The PDK used here is ASAP7 with modified .lib files: the timing, capacitance and power values were changed, while the .lef, .gds and wire RC files are unchanged. All results below are for the modified .lib, and differ from what the original PDK gives.

===== src/rtl/rv_fifo_buffer.sv =====
// Ready/valid FIFO of DEPTH x WIDTH words with occupancy output; RV_FIFO_BYPASS_EN adds cut-through when empty.
// Latency: 1 cycle push-to-pop (0 cycles through the bypass path when enabled and level=0).
// Backpressure: in_a_ready drops at level=DEPTH; out_a_valid/out_a_data hold until popped.
module rv_fifo_buffer #(
    parameter int WIDTH = 8,
    parameter int DEPTH = 4
) (
    input  logic                         clk,
    input  logic                         rst_n,
    input  logic [WIDTH-1:0]             in_a_data,
    input  logic                         in_a_valid,
    output logic                         in_a_ready,
    output logic [WIDTH-1:0]             out_a_data,
    output logic                         out_a_valid,
    input  logic                         out_a_ready,
    output logic [$clog2(DEPTH+1)-1:0]   level
);

    localparam int PW = $clog2(DEPTH);
    localparam int LW = $clog2(DEPTH + 1);

    logic [WIDTH-1:0] mem_q [DEPTH];
    logic [PW-1:0]    wr_ptr_q, wr_ptr_d;
    logic [PW-1:0]    rd_ptr_q, rd_ptr_d;
    logic [LW-1:0]    level_q, level_d;
    logic             full, empty, push, pop, bypass;

    assign full       = (level_q == LW'(DEPTH));
    assign empty      = (level_q == '0);
    assign in_a_ready = ~full;
    assign level      = level_q;

`ifdef RV_FIFO_BYPASS_EN
    // When empty the input is presented directly; a word taken the same cycle never touches storage.
    assign out_a_valid = empty ? in_a_valid : 1'b1;
    assign out_a_data  = empty ? in_a_data : mem_q[rd_ptr_q];
    assign bypass      = empty & in_a_valid & out_a_ready;
`else
    assign out_a_valid = ~empty;
    assign out_a_data  = mem_q[rd_ptr_q];
    assign bypass      = 1'b0;
`endif

    assign push = in_a_valid & in_a_ready & ~bypass;
    assign pop  = ~empty & out_a_ready;

    // Explicit wrap so non-power-of-two depths never index past DEPTH-1.
    always_comb begin
        wr_ptr_d = wr_ptr_q;
        rd_ptr_d = rd_ptr_q;
        level_d  = level_q;
        if (push) begin
            wr_ptr_d = (wr_ptr_q == PW'(DEPTH - 1)) ? '0 : wr_ptr_q + PW'(1);
        end
        if (pop) begin
            rd_ptr_d = (rd_ptr_q == PW'(DEPTH - 1)) ? '0 : rd_ptr_q + PW'(1);
        end
        case ({push, pop})
            2'b10:   level_d = level_q + LW'(1);
            2'b01:   level_d = level_q - LW'(1);
            default: level_d = level_q;
        endcase
    end

    always_ff @(posedge clk or negedge rst_n) begin
        if (!rst_n) begin
            wr_ptr_q <= '0;
            rd_ptr_q <= '0;
            level_q  <= '0;
        end else begin
            wr_ptr_q <= wr_ptr_d;
            rd_ptr_q <= rd_ptr_d;
            level_q  <= level_d;
        end
    end

    always_ff @(posedge clk) begin
        if (push) begin
            mem_q[wr_ptr_q] <= in_a_data;
        end
    end

endmodule


===== config.mk =====
export PLATFORM = asap7
export DESIGN_NAME = rv_fifo_buffer
export DESIGN_NICKNAME = d
export VERILOG_FILES = /design/src/rtl/rv_fifo_buffer.sv
export SDC_FILE = /design/constraint.sdc
export NUM_CORES = 1
export LEC_CHECK = 0
export ABC_AREA = 1
export BC_NLDM_LIB_FILES = /design/modified/asap7sc7p5t_AO_RVT_FF_nldm_211120.lib /design/modified/asap7sc7p5t_INVBUF_RVT_FF_nldm_220122.lib /design/modified/asap7sc7p5t_OA_RVT_FF_nldm_211120.lib /design/modified/asap7sc7p5t_SIMPLE_RVT_FF_nldm_211120.lib /design/modified/asap7sc7p5t_SEQ_RVT_FF_nldm_220123.lib
export BUFFER_PORTS_ARGS = -buffer_cell BUFx4_ASAP7_75t_R
export CAP_MARGIN = 20
export CORE_MARGIN = 0.75
export CORE_UTILIZATION = 53
export CORNER = BC
export DETAILED_ROUTE_END_ITERATION = 7
export HOLD_SLACK_MARGIN = 12.0
export PLACE_DENSITY_LB_ADDON = 0.25
export SYNTH_ARGS = -nofsm -noshare
export SYNTH_HDL_FRONTEND = slang
export SYNTH_SLANG_ARGS = --single-unit

===== constraint.sdc =====
# times in ps, capacitances in fF
create_clock -name clk -period 180 [get_ports clk]
set_input_delay 27 -clock clk [delete_from_list [all_inputs] [get_ports clk]]
set_output_delay 27 -clock clk [all_outputs]
set_load 0.5 [all_outputs]

===== asap7_excerpts/config.mk =====
# Excerpt of asap7/config.mk
# The design's config.mk overrides what is set with ?=.
export DONT_USE_CELLS          = *x1p*_ASAP7* *xp*_ASAP7*
export DONT_USE_CELLS          += SDF* ICG*
export PLACE_DENSITY ?= 0.60
export MIN_ROUTING_LAYER       ?= M2
export MIN_CLK_ROUTING_LAYER   ?= M4
export MAX_ROUTING_LAYER       ?= M7

===== asap7_excerpts/tech.lef =====
# Excerpt of asap7/lef/asap7_tech_1x_201209.lef
LAYER M1
  TYPE ROUTING ;
  DIRECTION VERTICAL ;
  PITCH 0.036 ;
  WIDTH 0.018 ;
END M1
LAYER M2
  TYPE ROUTING ;
  DIRECTION HORIZONTAL ;
  WIDTH 0.018 ;
  PITCH 0.045 0.036 ;
END M2
LAYER M3
  TYPE ROUTING ;
  DIRECTION VERTICAL ;
  PITCH 0.036 ;
  WIDTH 0.018 ;
END M3
LAYER M4
  TYPE ROUTING ;
  DIRECTION HORIZONTAL ;
  PITCH 0.048 ;
  WIDTH 0.024 ;
END M4
LAYER M5
  TYPE ROUTING ;
  DIRECTION VERTICAL ;
  PITCH 0.048 ;
  WIDTH 0.024 ;
END M5
LAYER M6
  TYPE ROUTING ;
  DIRECTION HORIZONTAL ;
  PITCH 0.064 ;
  WIDTH 0.032 ;
END M6
LAYER M7
  TYPE ROUTING ;
  DIRECTION VERTICAL ;
  PITCH 0.064 ;
  WIDTH 0.032 ;
  TYPE ROUTING ;
  DIRECTION VERTICAL ;
END M7
# Excerpt of asap7/lef/asap7sc7p5t_28_R_1x_220121a.lef
SITE asap7sc7p5t
  CLASS CORE ;
  SIZE 0.054 BY 0.270 ;
END asap7sc7p5t

===== asap7_excerpts/setRC.tcl =====
# Excerpt of asap7/setRC.tcl
# Resistance in kohm and capacitance in fF, per um of wire. Final timing uses extracted values instead.
set_layer_rc -layer M2 -resistance 4.62311E-02 -capacitance 1.84542E-01
set_layer_rc -layer M3 -resistance 3.63251E-02 -capacitance 1.53955E-01
set_layer_rc -layer M4 -resistance 2.03083E-02 -capacitance 1.89434E-01
set_layer_rc -layer M5 -resistance 1.93005E-02 -capacitance 1.71593E-01
set_layer_rc -layer M6 -resistance 1.18619E-02 -capacitance 1.76146E-01
set_layer_rc -layer M7 -resistance 1.25311E-02 -capacitance 1.47030E-01
set_wire_rc -signal -resistance 3.23151E-02 -capacitance 1.73323E-01
set_wire_rc -clock -resistance 5.13971E-02 -capacitance 1.44549E-01

===== asap7_excerpts/modified/cells.lib =====
/* modified .lib: these are not the original PDK's values */
/* Excerpt of the modified library that the flow read. Cells: for some kinds of gate, the type with
   the most total area after synthesis. It also covers part of the worst setup path after layout.
   Delay tables are given for some arcs of that path, cut to the rows and columns near its slews and
   loads. Of an arc's conditions, only those that set its delay on the path are kept. The other
   tables are samples, cut to their first index points. Units and nominal conditions, the same in
   each file, are given once. Other cells, attributes and tables are omitted. */
/* /design/modified/asap7sc7p5t_AO_RVT_FF_nldm_211120.lib (modified) */
library (asap7sc7p5t_AO_RVT_FF_nldm_211120) {
  delay_model : table_lookup;
  capacitive_load_unit (1,ff);
  leakage_power_unit : "1pW";
  time_unit : "1ps";
  voltage_unit : "1V";
  nom_voltage : 0.77;
  lu_table_template (delay_template_7x7_x1) {
    variable_1 : input_net_transition;
    variable_2 : total_output_net_capacitance;
  }
  power_lut_template (power_template_7x7_x1) {
    variable_1 : input_transition_time;
    variable_2 : total_output_net_capacitance;
  }
  cell (AO21x1_ASAP7_75t_R) {
    area : 0.08748;
    leakage_power () {
      value : 115.641;
    }
    pin (Y) {
      direction : output;
      function : "(A1 * A2) + (B)";
      timing () {
        related_pin : "A2";
        timing_sense : positive_unate;
        timing_type : combinational;
        cell_fall (delay_template_7x7_x1) {
          index_1 ("20, 40, 80");
          index_2 ("0.72, 1.44, 2.88");
          values ( \
            "18.3654, 20.6677, 24.6517", \
            "22.2288, 24.5971, 28.6213", \
            "27.8322, 30.3106, 34.4718" \
          );
        }
      }
      timing () {
        related_pin : "B";
        timing_sense : positive_unate;
        timing_type : combinational;
        when : "(!A1 * A2)";
        cell_fall (delay_template_7x7_x1) {
          index_1 ("5, 10");
          index_2 ("0.72, 1.44, 2.88");
          values ( \
            "15.7352, 18.0273, 22.0094", \
            "16.9057, 19.1997, 23.1699" \
          );
        }
      }
      internal_power () {
        related_pin : "B";
        when : "(!A1 * !A2)";
        rise_power (power_template_7x7_x1) {
          index_1 ("5, 10");
          index_2 ("0.72, 1.44, 2.88");
          values ( \
            "0.0996504, 0.104338, 0.108404", \
            "0.0948656, 0.0987232, 0.102931" \
          );
        }
      }
    }
    pin (A1) {
      direction : input;
      capacitance : 0.434006;
    }
    pin (A2) {
      direction : input;
      capacitance : 0.443921;
    }
    pin (B) {
      direction : input;
      capacitance : 0.444124;
    }
  }
}
/* /design/modified/asap7sc7p5t_INVBUF_RVT_FF_nldm_220122.lib (modified) */
library (asap7sc7p5t_INVBUF_RVT_FF_nldm_211120) {
  lu_table_template (delay_template_7x7_x1) {
    variable_1 : input_net_transition;
    variable_2 : total_output_net_capacitance;
  }
  cell (BUFx3_ASAP7_75t_R) {
    area : 0.08748;
    pin (Y) {
      direction : output;
      function : "A";
      timing () {
        related_pin : "A";
        timing_sense : positive_unate;
        timing_type : combinational;
        cell_fall (delay_template_7x7_x1) {
          index_1 ("20, 40");
          index_2 ("5.76, 11.52");
          values ( \
            "19.5003, 23.9277", \
            "23.9463, 28.4608" \
          );
        }
      }
    }
    pin (A) {
      direction : input;
      capacitance : 0.499329;
    }
  }
  cell (BUFx6f_ASAP7_75t_R) {
    area : 0.1458;
    leakage_power () {
      value : 349.646;
    }
    pin (Y) {
      direction : output;
      function : "A";
    }
    pin (A) {
      direction : input;
      capacitance : 0.959875;
    }
  }
  cell (INVx1_ASAP7_75t_R) {
    area : 0.04374;
    leakage_power () {
      value : 34.5732;
    }
    pin (Y) {
      direction : output;
      function : "!A";
      timing () {
        related_pin : "A";
        timing_sense : negative_unate;
        timing_type : combinational;
        cell_rise (delay_template_7x7_x1) {
          index_1 ("5, 10");
          index_2 ("0.72, 1.44, 2.88");
          values ( \
            "6.74396, 9.30826, 14.3296", \
            "8.66312, 11.4919, 16.4905" \
          );
        }
      }
    }
    pin (A) {
      direction : input;
      capacitance : 0.471764;
    }
  }
}
/* /design/modified/asap7sc7p5t_OA_RVT_FF_nldm_211120.lib (modified) */
library (asap7sc7p5t_OA_RVT_FF_nldm_211120) {
  lu_table_template (delay_template_7x7_x1) {
    variable_1 : input_net_transition;
    variable_2 : total_output_net_capacitance;
  }
  cell (OA21x2_ASAP7_75t_R) {
    area : 0.10206;
    leakage_power () {
      value : 172.854;
    }
    pin (Y) {
      direction : output;
      function : "(A1 * B) + (A2 * B)";
      timing () {
        related_pin : "A1";
        timing_sense : positive_unate;
        timing_type : combinational;
        cell_rise (delay_template_7x7_x1) {
          index_1 ("5, 10, 20");
          index_2 ("1.44, 2.88");
          values ( \
            "15.7801, 18.3333", \
            "17.2546, 19.8084", \
            "20.0816, 22.6091" \
          );
        }
      }
    }
    pin (A1) {
      direction : input;
      capacitance : 0.513236;
    }
    pin (A2) {
      direction : input;
      capacitance : 0.538247;
    }
    pin (B) {
      direction : input;
      capacitance : 0.528146;
    }
  }
}
/* /design/modified/asap7sc7p5t_SIMPLE_RVT_FF_nldm_211120.lib (modified) */
library (asap7sc7p5t_SIMPLE_RVT_FF_nldm_250407) {
  lu_table_template (delay_template_7x7) {
    variable_1 : input_net_transition;
    variable_2 : total_output_net_capacitance;
  }
  power_lut_template (power_template_7x7) {
    variable_1 : input_transition_time;
    variable_2 : total_output_net_capacitance;
  }
  cell (AND2x2_ASAP7_75t_R) {
    area : 0.08748;
    cell_leakage_power : 72.1977;
    leakage_power () {
      value : 72.1977;
    }
    pin (Y) {
      direction : output;
      function : "(A * B)";
      timing () {
        related_pin : "A";
        timing_sense : positive_unate;
        timing_type : combinational;
        cell_rise (delay_template_7x7) {
          index_1 ("5, 10, 20");
          index_2 ("1.44, 2.88, 5.76");
          values ( \
            "16.5656, 19.4021, 24.2951", \
            "17.6713, 20.5051, 25.3917", \
            "19.6446, 22.4934, 27.3945" \
          );
        }
      }
    }
    pin (A) {
      direction : input;
      capacitance : 0.497664;
    }
    pin (B) {
      direction : input;
      capacitance : 0.50777;
    }
  }
  cell (NAND2x1_ASAP7_75t_R) {
    area : 0.08748;
    cell_leakage_power : 98.5808;
    leakage_power () {
      value : 98.5808;
    }
    pin (Y) {
      direction : output;
      function : "(!A) + (!B)";
      timing () {
        related_pin : "A";
        timing_sense : negative_unate;
        timing_type : combinational;
        cell_rise (delay_template_7x7) {
          index_1 ("5, 10");
          index_2 ("0.72, 1.44");
          values ( \
            "6.97945, 8.78148", \
            "8.45458, 10.2674" \
          );
        }
      }
      internal_power () {
        related_pin : "B";
        rise_power (power_template_7x7) {
          index_1 ("5, 10");
          index_2 ("0.72, 1.44, 2.88");
          values ( \
            "0.191654, 0.20954, 0.225905", \
            "0.1748, 0.190318, 0.208367" \
          );
        }
      }
    }
    pin (A) {
      direction : input;
      capacitance : 0.733706;
    }
    pin (B) {
      direction : input;
      capacitance : 0.734774;
    }
  }
  cell (NOR2x1_ASAP7_75t_R) {
    area : 0.08748;
    cell_leakage_power : 37.157;
    leakage_power () {
      value : 37.157;
    }
    pin (Y) {
      direction : output;
      function : "(!A * !B)";
      timing () {
        related_pin : "A";
        timing_sense : negative_unate;
        timing_type : combinational;
        cell_rise (delay_template_7x7) {
          index_1 ("5, 10");
          index_2 ("0.72, 1.44");
          values ( \
            "10.228, 13.0756", \
            "12.0652, 15.0037" \
          );
        }
      }
    }
    pin (A) {
      direction : input;
      capacitance : 1.03497;
    }
    pin (B) {
      direction : input;
      capacitance : 1.04898;
    }
  }
  cell (TIEHIx1_ASAP7_75t_R) {
    area : 0.04374;
    cell_leakage_power : 1.1416;
    leakage_power () {
      value : 1.1416;
    }
    pin (H) {
      direction : output;
      function : "1";
    }
  }
  cell (XOR2x2_ASAP7_75t_R) {
    area : 0.16038;
    cell_leakage_power : 264.97;
    leakage_power () {
      value : 264.97;
    }
    pin (Y) {
      direction : output;
      function : "(A * !B) + (!A * B)";
      timing () {
        related_pin : "A";
        timing_sense : non_unate;
        timing_type : combinational;
        cell_rise (delay_template_7x7) {
          index_1 ("5, 10");
          index_2 ("1.44, 2.88, 5.76");
          values ( \
            "30.7469, 34.188, 40.0458", \
            "32.7, 36.1466, 42.0032" \
          );
        }
      }
    }
    pin (A) {
      direction : input;
      capacitance : 0.68712;
    }
    pin (B) {
      direction : input;
      capacitance : 0.746401;
    }
  }
}
/* /design/modified/asap7sc7p5t_SEQ_RVT_FF_nldm_220123.lib (modified) */
library (asap7sc7p5t_SEQ_RVT_FF_nldm_220123) {
  lu_table_template (delay_template_7x7) {
    variable_1 : input_net_transition;
    variable_2 : total_output_net_capacitance;
  }
  power_lut_template (passive_power_template_7x1) {
    variable_1 : input_transition_time;
  }
  cell (DFFASRHQNx1_ASAP7_75t_R) {
    area : 0.37908;
    pin (QN) {
      direction : output;
      function : "IQN";
      timing () {
        related_pin : "CLK";
        timing_sense : non_unate;
        timing_type : rising_edge;
        cell_fall (delay_template_7x7) {
          index_1 ("20, 40, 80");
          index_2 ("0.72, 1.44");
          values ( \
            "55.9738, 61.3402", \
            "61.6595, 67.0214", \
            "69.2123, 74.5676" \
          );
        }
      }
    }
    pin (CLK) {
      direction : input;
      capacitance : 0.447805;
    }
    pin (D) {
      direction : input;
      capacitance : 0.554852;
    }
    pin (RESETN) {
      direction : input;
      capacitance : 0.714589;
    }
    pin (SETN) {
      direction : input;
      capacitance : 1.03637;
    }
    ff (IQN,IQNN) {
      clear : "!SETN";
      clocked_on : "CLK";
      next_state : "!D";
      preset : "!RESETN";
    }
  }
  cell (DFFHQNx1_ASAP7_75t_R) {
    area : 0.2916;
    leakage_power () {
      value : 170.289;
    }
    pin (QN) {
      direction : output;
      function : "IQN";
    }
    pin (CLK) {
      direction : input;
      capacitance : 0.464589;
      internal_power () {
        when : "(!D * !QN)";
        fall_power (passive_power_template_7x1) {
          index_1 ("5, 10");
          values ( \
            "0.386867, 0.383744" \
          );
        }
      }
    }
    pin (D) {
      direction : input;
      capacitance : 0.553001;
    }
    ff (IQN,IQNN) {
      clocked_on : "CLK";
      next_state : "!D";
    }
  }
}

# results with the modified .lib
=== Yosys cells after proc, flatten, opt, wreduce, memory -nomap -nowiden ===
Memories as Yosys holds them, arrays and structs flattened.
Index checks and enable logic that the tools add are counted.

* Register bits: 7
* Bits in writable memories: 32
* Input port bits: 12
* Output and inout port bits: 13
* Word-level logic and storage cells: 24
* Memories kept: 1

{| class="wikitable"
|+ Memory list
! memory !! words !! bits a word !! rd ports !! clocked after memory_dff !! wr ports !! line !! RTL
|-
| mem_q || 4 || 8 || 1 || 0 || 1 || 22 || <nowiki>logic [WIDTH-1:0] mem_q [DEPTH];</nowiki>
|}

* Add/subtract/negate cells: 4
* Eq/ne operators: 5
* Muxes and demuxes: 5
* Bitwise operators: 4
* Reductions and logical operators: 2

{| class="wikitable"
|+ Operator list
! kind !! count
|-
| equality test 2 bit, second input constant || 3
|-
| one-hot mux 3 bit (2 select lines) || 1
|-
| adder 2 x 1 -> 2 bit, second input constant || 2
|-
| 2-to-1 mux 2 bit || 2
|-
| adder 3 x 1 -> 3 bit, second input constant || 1
|-
| equality test 3 bit, second input constant || 1
|-
| zero test 3 bit || 1
|-
| subtractor 3 x 1 -> 3 bit, second input constant || 1
|-
| AND 1 bit || 2
|-
| equality test 2 x 1 -> 1 bit, second input constant || 1
|-
| 2-to-1 mux 1 bit || 2
|-
| NOT 1 bit || 2
|-
| nonzero test 2 bit || 1
|}

=== Depth between registers and ports, before layout ===
* Depth in word-level cells: 5
* Mapped depth: 8
* Mapped depth without buffers: 8

=== Least setup slack after synthesis ===
OpenSTA, ideal clock, no wires.

* Path kind: register to register
* Start: reg level_q[1], in the netlist level[1]
* End: mem mem_q[2][6]
* Setup time: 20.8 ps
* Arrival: 172.7 ps
* Required time: 159.2 ps
* Path slack: -13.5 ps
* Stages on the path, launching flop included: 9
* Path buffers: 1
* Clock period less this slack: 193.5 ps
* Cell sequence: DFFASRHQNx1 -> NAND2x2 -> INVx4 -> AOI21x1 -> NAND2x2 -> INVx5 -> BUFx12f -> NAND3x1 -> NAND2x2

* Cells in the longest elaborated chain, start to end: 5

{| class="wikitable"
|+ RTL lines
! what !! line !! RTL
|-
| from (decl) || 25 || <nowiki>logic [LW-1:0] level_q, level_d;</nowiki>
|-
| from (signal assigned) || 73 || <nowiki>level_q <= level_d;</nowiki>
|-
| equality test 3 bit || 28 || <nowiki>assign full = (level_q == LW'(DEPTH));</nowiki>
|-
| NOT 1 bit || 30 || <nowiki>assign in_a_ready = ~full;</nowiki>
|-
| AND 1 bit || 44 || <nowiki>assign push = in_a_valid & in_a_ready & ~bypass;</nowiki>
|-
| 2-to-1 mux 1 bit || 78 || <nowiki>if (push) begin</nowiki>
|-
| 2-to-1 mux 1 bit (not written as such) || 79 || <nowiki>mem_q[wr_ptr_q] <= in_a_data;</nowiki>
|-
| to (decl) || 22 ||
|}

No other way between the ends.

=== Worst setup path in the final report ===
* Start: reg rd_ptr_q[0]
* End: out out_a_data[7]

* Cells in the longest elaborated chain, start to end: 1

{| class="wikitable"
|+ RTL lines
! what !! line !! RTL
|-
| from (decl) || 24 || <nowiki>logic [PW-1:0] rd_ptr_q, rd_ptr_d;</nowiki>
|-
| from (signal assigned) || 72 || <nowiki>rd_ptr_q <= rd_ptr_d;</nowiki>
|-
| memory read (4 x 8 bit) || - ||
|-
| to (decl) || 13 || <nowiki>output logic [WIDTH-1:0] out_a_data,</nowiki>
|}

No other way between the ends.

=== Use of the excerpt's cells after synthesis ===
{| class="wikitable"
|+ Instances and area
! cell type !! count !! area of all instances (um2)
|-
| DFFHQNx1 || 32 || 9.331
|-
| NAND2x1 || 62 || 5.424
|-
| AO21x1 || 33 || 2.887
|-
| DFFASRHQNx1 || 7 || 2.654
|-
| OA21x2 || 16 || 1.633
|-
| INVx1 || 27 || 1.181
|-
| XOR2x2 || 4 || 0.642
|-
| BUFx6f || 3 || 0.437
|-
| AND2x2 || 1 || 0.087
|-
| NOR2x1 || 1 || 0.087
|-
| TIEHIx1 || 1 || 0.044
|-
| types not in the excerpt (11) || 52 || 7.261
|-
| all cells || 239 || 31.668
|}

=== Slew, load and delay along the final worst setup path ===
Extracted parasitics: loads include the wires, and delays are computed at the effective capacitance, not at the whole load.

* Path kind: register to output
* Clock arrival at the launching flip-flop: 33.5 ps

{| class="wikitable"
|+ Arcs
! cell type !! pins !! transitions !! wire delay to the input (ps) !! slew at the input (ps) !! fanout !! output load (fF) !! arc delay (ps) !! output arrival (ps)
|-
| DFFASRHQNx1 || CLK -> QN || rise -> fall || 0.0 || 22.5 || 2 || 1.13 || 59.7 || 93.1
|-
| BUFx3 || A -> Y || fall -> fall || 0.1 || 23.2 || 17 || 11.09 || 23.2 || 116.4
|-
| AO21x1 || A2 -> Y || fall -> fall || 2.9 || 23.4 || 1 || 0.51 || 18.3 || 137.7
|-
| AO21x1 || B -> Y || fall -> fall || 0.0 || 6.8 || 1 || 0.93 || 16.8 || 154.5
|-
| NAND2x1 || A -> Y || fall -> rise || 0.1 || 8.9 || 1 || 0.59 || 7.8 || 162.4
|-
| BUFx4 || A -> Y || rise -> rise || 0.1 || 8.3 || 1 || 0.58 || 15.4 || 177.9
|}

* Arrival: 177.9 ps
* Required time: 153.0 ps
* Path slack: -24.9 ps

# results with the modified .lib
==> impl_metrics.csv <==
group,metric,value,unit
die,fp.dieH,9.23,um
worst_setup_path,critical_path.endpoint,"out_a_data[7]",
synthesis,synthXorXnorAreaFrac,2.03,%
timing,slew_viol_final,0,
worst_setup_path,arrival,178,ps
layout,final_common_cell,"NAND2x1",
timing,worst_pin_slew,45.7,ps
global_route,grt_pass1_wl,879,um
placed_design,post-dp-hpwl,370,um
timing,finalCriticalPeriod,205,ps
clock_network,clock_sinks,39,
layout,final_nets,316,
pwr,ir_worst_vdd,7040,uV
job,cap_violations,0,
synthesis,synth_top_cell_area_share,29.5,%
clock_network,cts_buffer_depth,2,
worst_setup_path,r2r_start,"level[1]",
worst_setup_path,r2r_cells,6,
worst_setup_path,startpoint,"rd_ptr_q[0]",
synthesis,synth_comb_area_leader,"simple AND/OR/NAND/NOR gates",
clock_network,cts-root-buf,"BUFx2",
die,die_area,85.2,um^2
pwr,power.leakage,0.0307,uW
die,fp.dieW,9.23,um
synthesis,yosysWarnings,1,
route,wl_per_cell,1.58,um
die,core_area,58.4,um^2
worst_setup_path,ff2ff_setup_slack,3,ps
synthesis,ys_seq_elements,39,
clock_network,clk_pin_slew,24,ps
timing,timing.final.crit_share,114,%
route,antenna_left,0,
clock_network,cts_buffers,5,
layout,area_delta_synth_final,23.4,%
route,drc,0,
placed_design,place_congestion,0.552,
timing,relSlewSlack,85.7,%
synthesis,synth.avg_cell_area,0.133,um^2
timing,skew,2.52,ps
route,firstDrtPassIters,3,
synthesis,synth_compound_area_share,15.7,%
synthesis,synth-simple-area-share,35.7,%
clock_network,htree_levels,2,
timing,rsz0062_at_grt,"yes",
clock_network,cts_tree,"built",
layout,drive_above_1_share,36.7,%
synthesis,yosysUniqueCellTypes,22,
route,num_vias,2132,
worst_setup_path,critPathCaptureType,"output port",
layout,insertedDiodeCount,0,
layout,nFillCells,312,
run_status,status,"finished with violations",
layout,mostFrequentLayoutCells,"62 x NAND2x1, 33 x AO21x1, 32 x DFFHQNx1",
timing,max_freq,4880,MHz
clock_network,clk_latency,34,ps
route,vias_per_cell,5.91,
timing,fin_ws,-24.9,ps
worst_setup_path,critPathRequiredTime,153,ps
worst_setup_path,rr_endpoint,"wr_ptr_q[1]",
route,wl,569,um
synthesis,ys_seq_area_share,37.8,%
die,pin_count,25,
worst_setup_path,crit_fanout,17,
die,start_util,54.2,%
timing,finalSetupViolCount,8,
global_route,grt_usage,7.99,%
worst_setup_path,crit_type,"reg2out",
synthesis,yosysTopAreaCell,"DFFHQNx1",
layout,post-route-util,66.9,%
run_status,violations,"negative setup slack",
synthesis,synth_area,31.7,um^2
timing,hold_viol_final,0,
pwr,p_per_area,41100,nW/um^2
synthesis,yosys.area_share.adder,0,%
worst_setup_path,start_kind,"register",
min_path,min_path_type,"in2reg",
global_route,grt_max_degree,18,
synthesis,syn_inst,239,
placed_design,port_buffers,24,
die,rows,28,
route,drt_iter0_markers,14,
global_route,grt.overflow.total,0,
pwr,total_power,1610,uW
global_route,first_global_vias,1999,
synthesis,synthTopCellsByArea,"DFFHQNx1 29%, NAND2x1 17%, NAND3x1 11%",
[worst max-delay path: stages, from the launching register on]
cell         delay (ps)
DFFASRHQNx1          60
BUFx3                23
AO21x1               18
AO21x1               17
NAND2x1               8
BUFx4                15
[worst min path at each step]
| stage | end | cells past startpoint | start | slack (ps) |
|---|---|---|---|---|
| 2_1_floorplan | level[0] | 0 | rst_n | 4 |
| 3_3_place_gp | level[1] | 1 | rst_n | 21 |
| 3_5_place_dp | level[1] | 1 | rst_n | 22 |
| 4_1_cts | mem_q[2][4] | 4 | in_a_data[4] | 16 |
| 5_1_grt | mem_q[2][4] | 4 | in_a_data[4] | 15 |
| 6_report | mem_q[2][4] | 4 | in_a_data[4] | 15 |
[timing repair]
item	in CTS	in global routing
gates cloned	0	2
hold buffers	12	0
gates resized for setup	5	3
pin swaps	4	10
setup buffers	3	4
endpoints found under the hold margin	39	0
setup endpoints to repair	10	28
[metal layers]
| metal | vias up | wire length, um | GRT usage, % |
|---|---|---|---|
| M1 | 873 | - | - |
| M2 | 1138 | 238 | 18.5 |
| M3 | 100 | 271 | 15.3 |
| M4 | 21 | 45 | 2.52 |
| M5 | 0 | 14 | 2.54 |
| M6 | 0 | 0 | 0 |
| M7 | - | 0 | 0 |
[final cells by class]
class | instances | area, um^2 | area share [%]
Clock inverter | 2 | 0.175 | 0.448
Inverter | 31 | 1.56 | 3.99
Sequential cell | 39 | 12.0 | 30.7
Clock buffer | 6 | 0.467 | 1.19
Tap cell | 56 | 1.63 | 4.18
Tie cell | 7 | 0.306 | 0.784
Multi-Input combinational cell | 160 | 17.2 | 44.1
Timing Repair Buffer | 60 | 5.73 | 14.7
[Yosys cell counts]
library cell,n
NAND2x2,16
BUFx12f,1
BUFx2,5
TIEHIx1,1
INVx4,1
NAND3x1,21
XOR2x2,4
OAI21x1,2
INVx5,1
AND2x2,1
NAND2x1,62
AOI21x1,2
INVx2,1
BUFx4,1
BUFx6f,3
OA21x2,16
INVx1,27
DFFHQNx1,32
DFFASRHQNx1,7
INVx6,1
AO21x1,33
NOR2x1,1
[registers in the layout, indices dropped and copies added, names as in the netlist]
signal,flops
wr_ptr_q,2
rd_ptr_q,2
mem_q,32
level,3
[power by group]
group	internal, uW	switching [uW]
clock	48.9	103
sequential	324	78.4
combinational	535	518
total	908	699
[through the flow]
step / worst slack (ps) / instance area (um^2) / hold slack [ps] / TNS, ps / std cells
finish: -24.9 / 39.1 / 15.2 / -173 / 361
global route: -33.2 / 39.1 / 14.5 / -243 / 361
CTS: -25.8 / 38.4 / 15.8 / -184 / 355
floorplan: -12.2 / 31.9 / 3.84 / -190 / 245
detailed placement: 3.86 / 36.7 / 21.7 / 0 / 333
global placement: 5.50 / 36.7 / 21.4 / 0 / 333
[logic make-up after synthesis]
group | count (synthesis)
buffers and inverters | 41
and+or+nand+nor | 101
xor gates and xnor gates | 4
other | 1
AOI/OAI and AO/OA | 53
DFF | 39
Power figures use the tool's default switching activity.
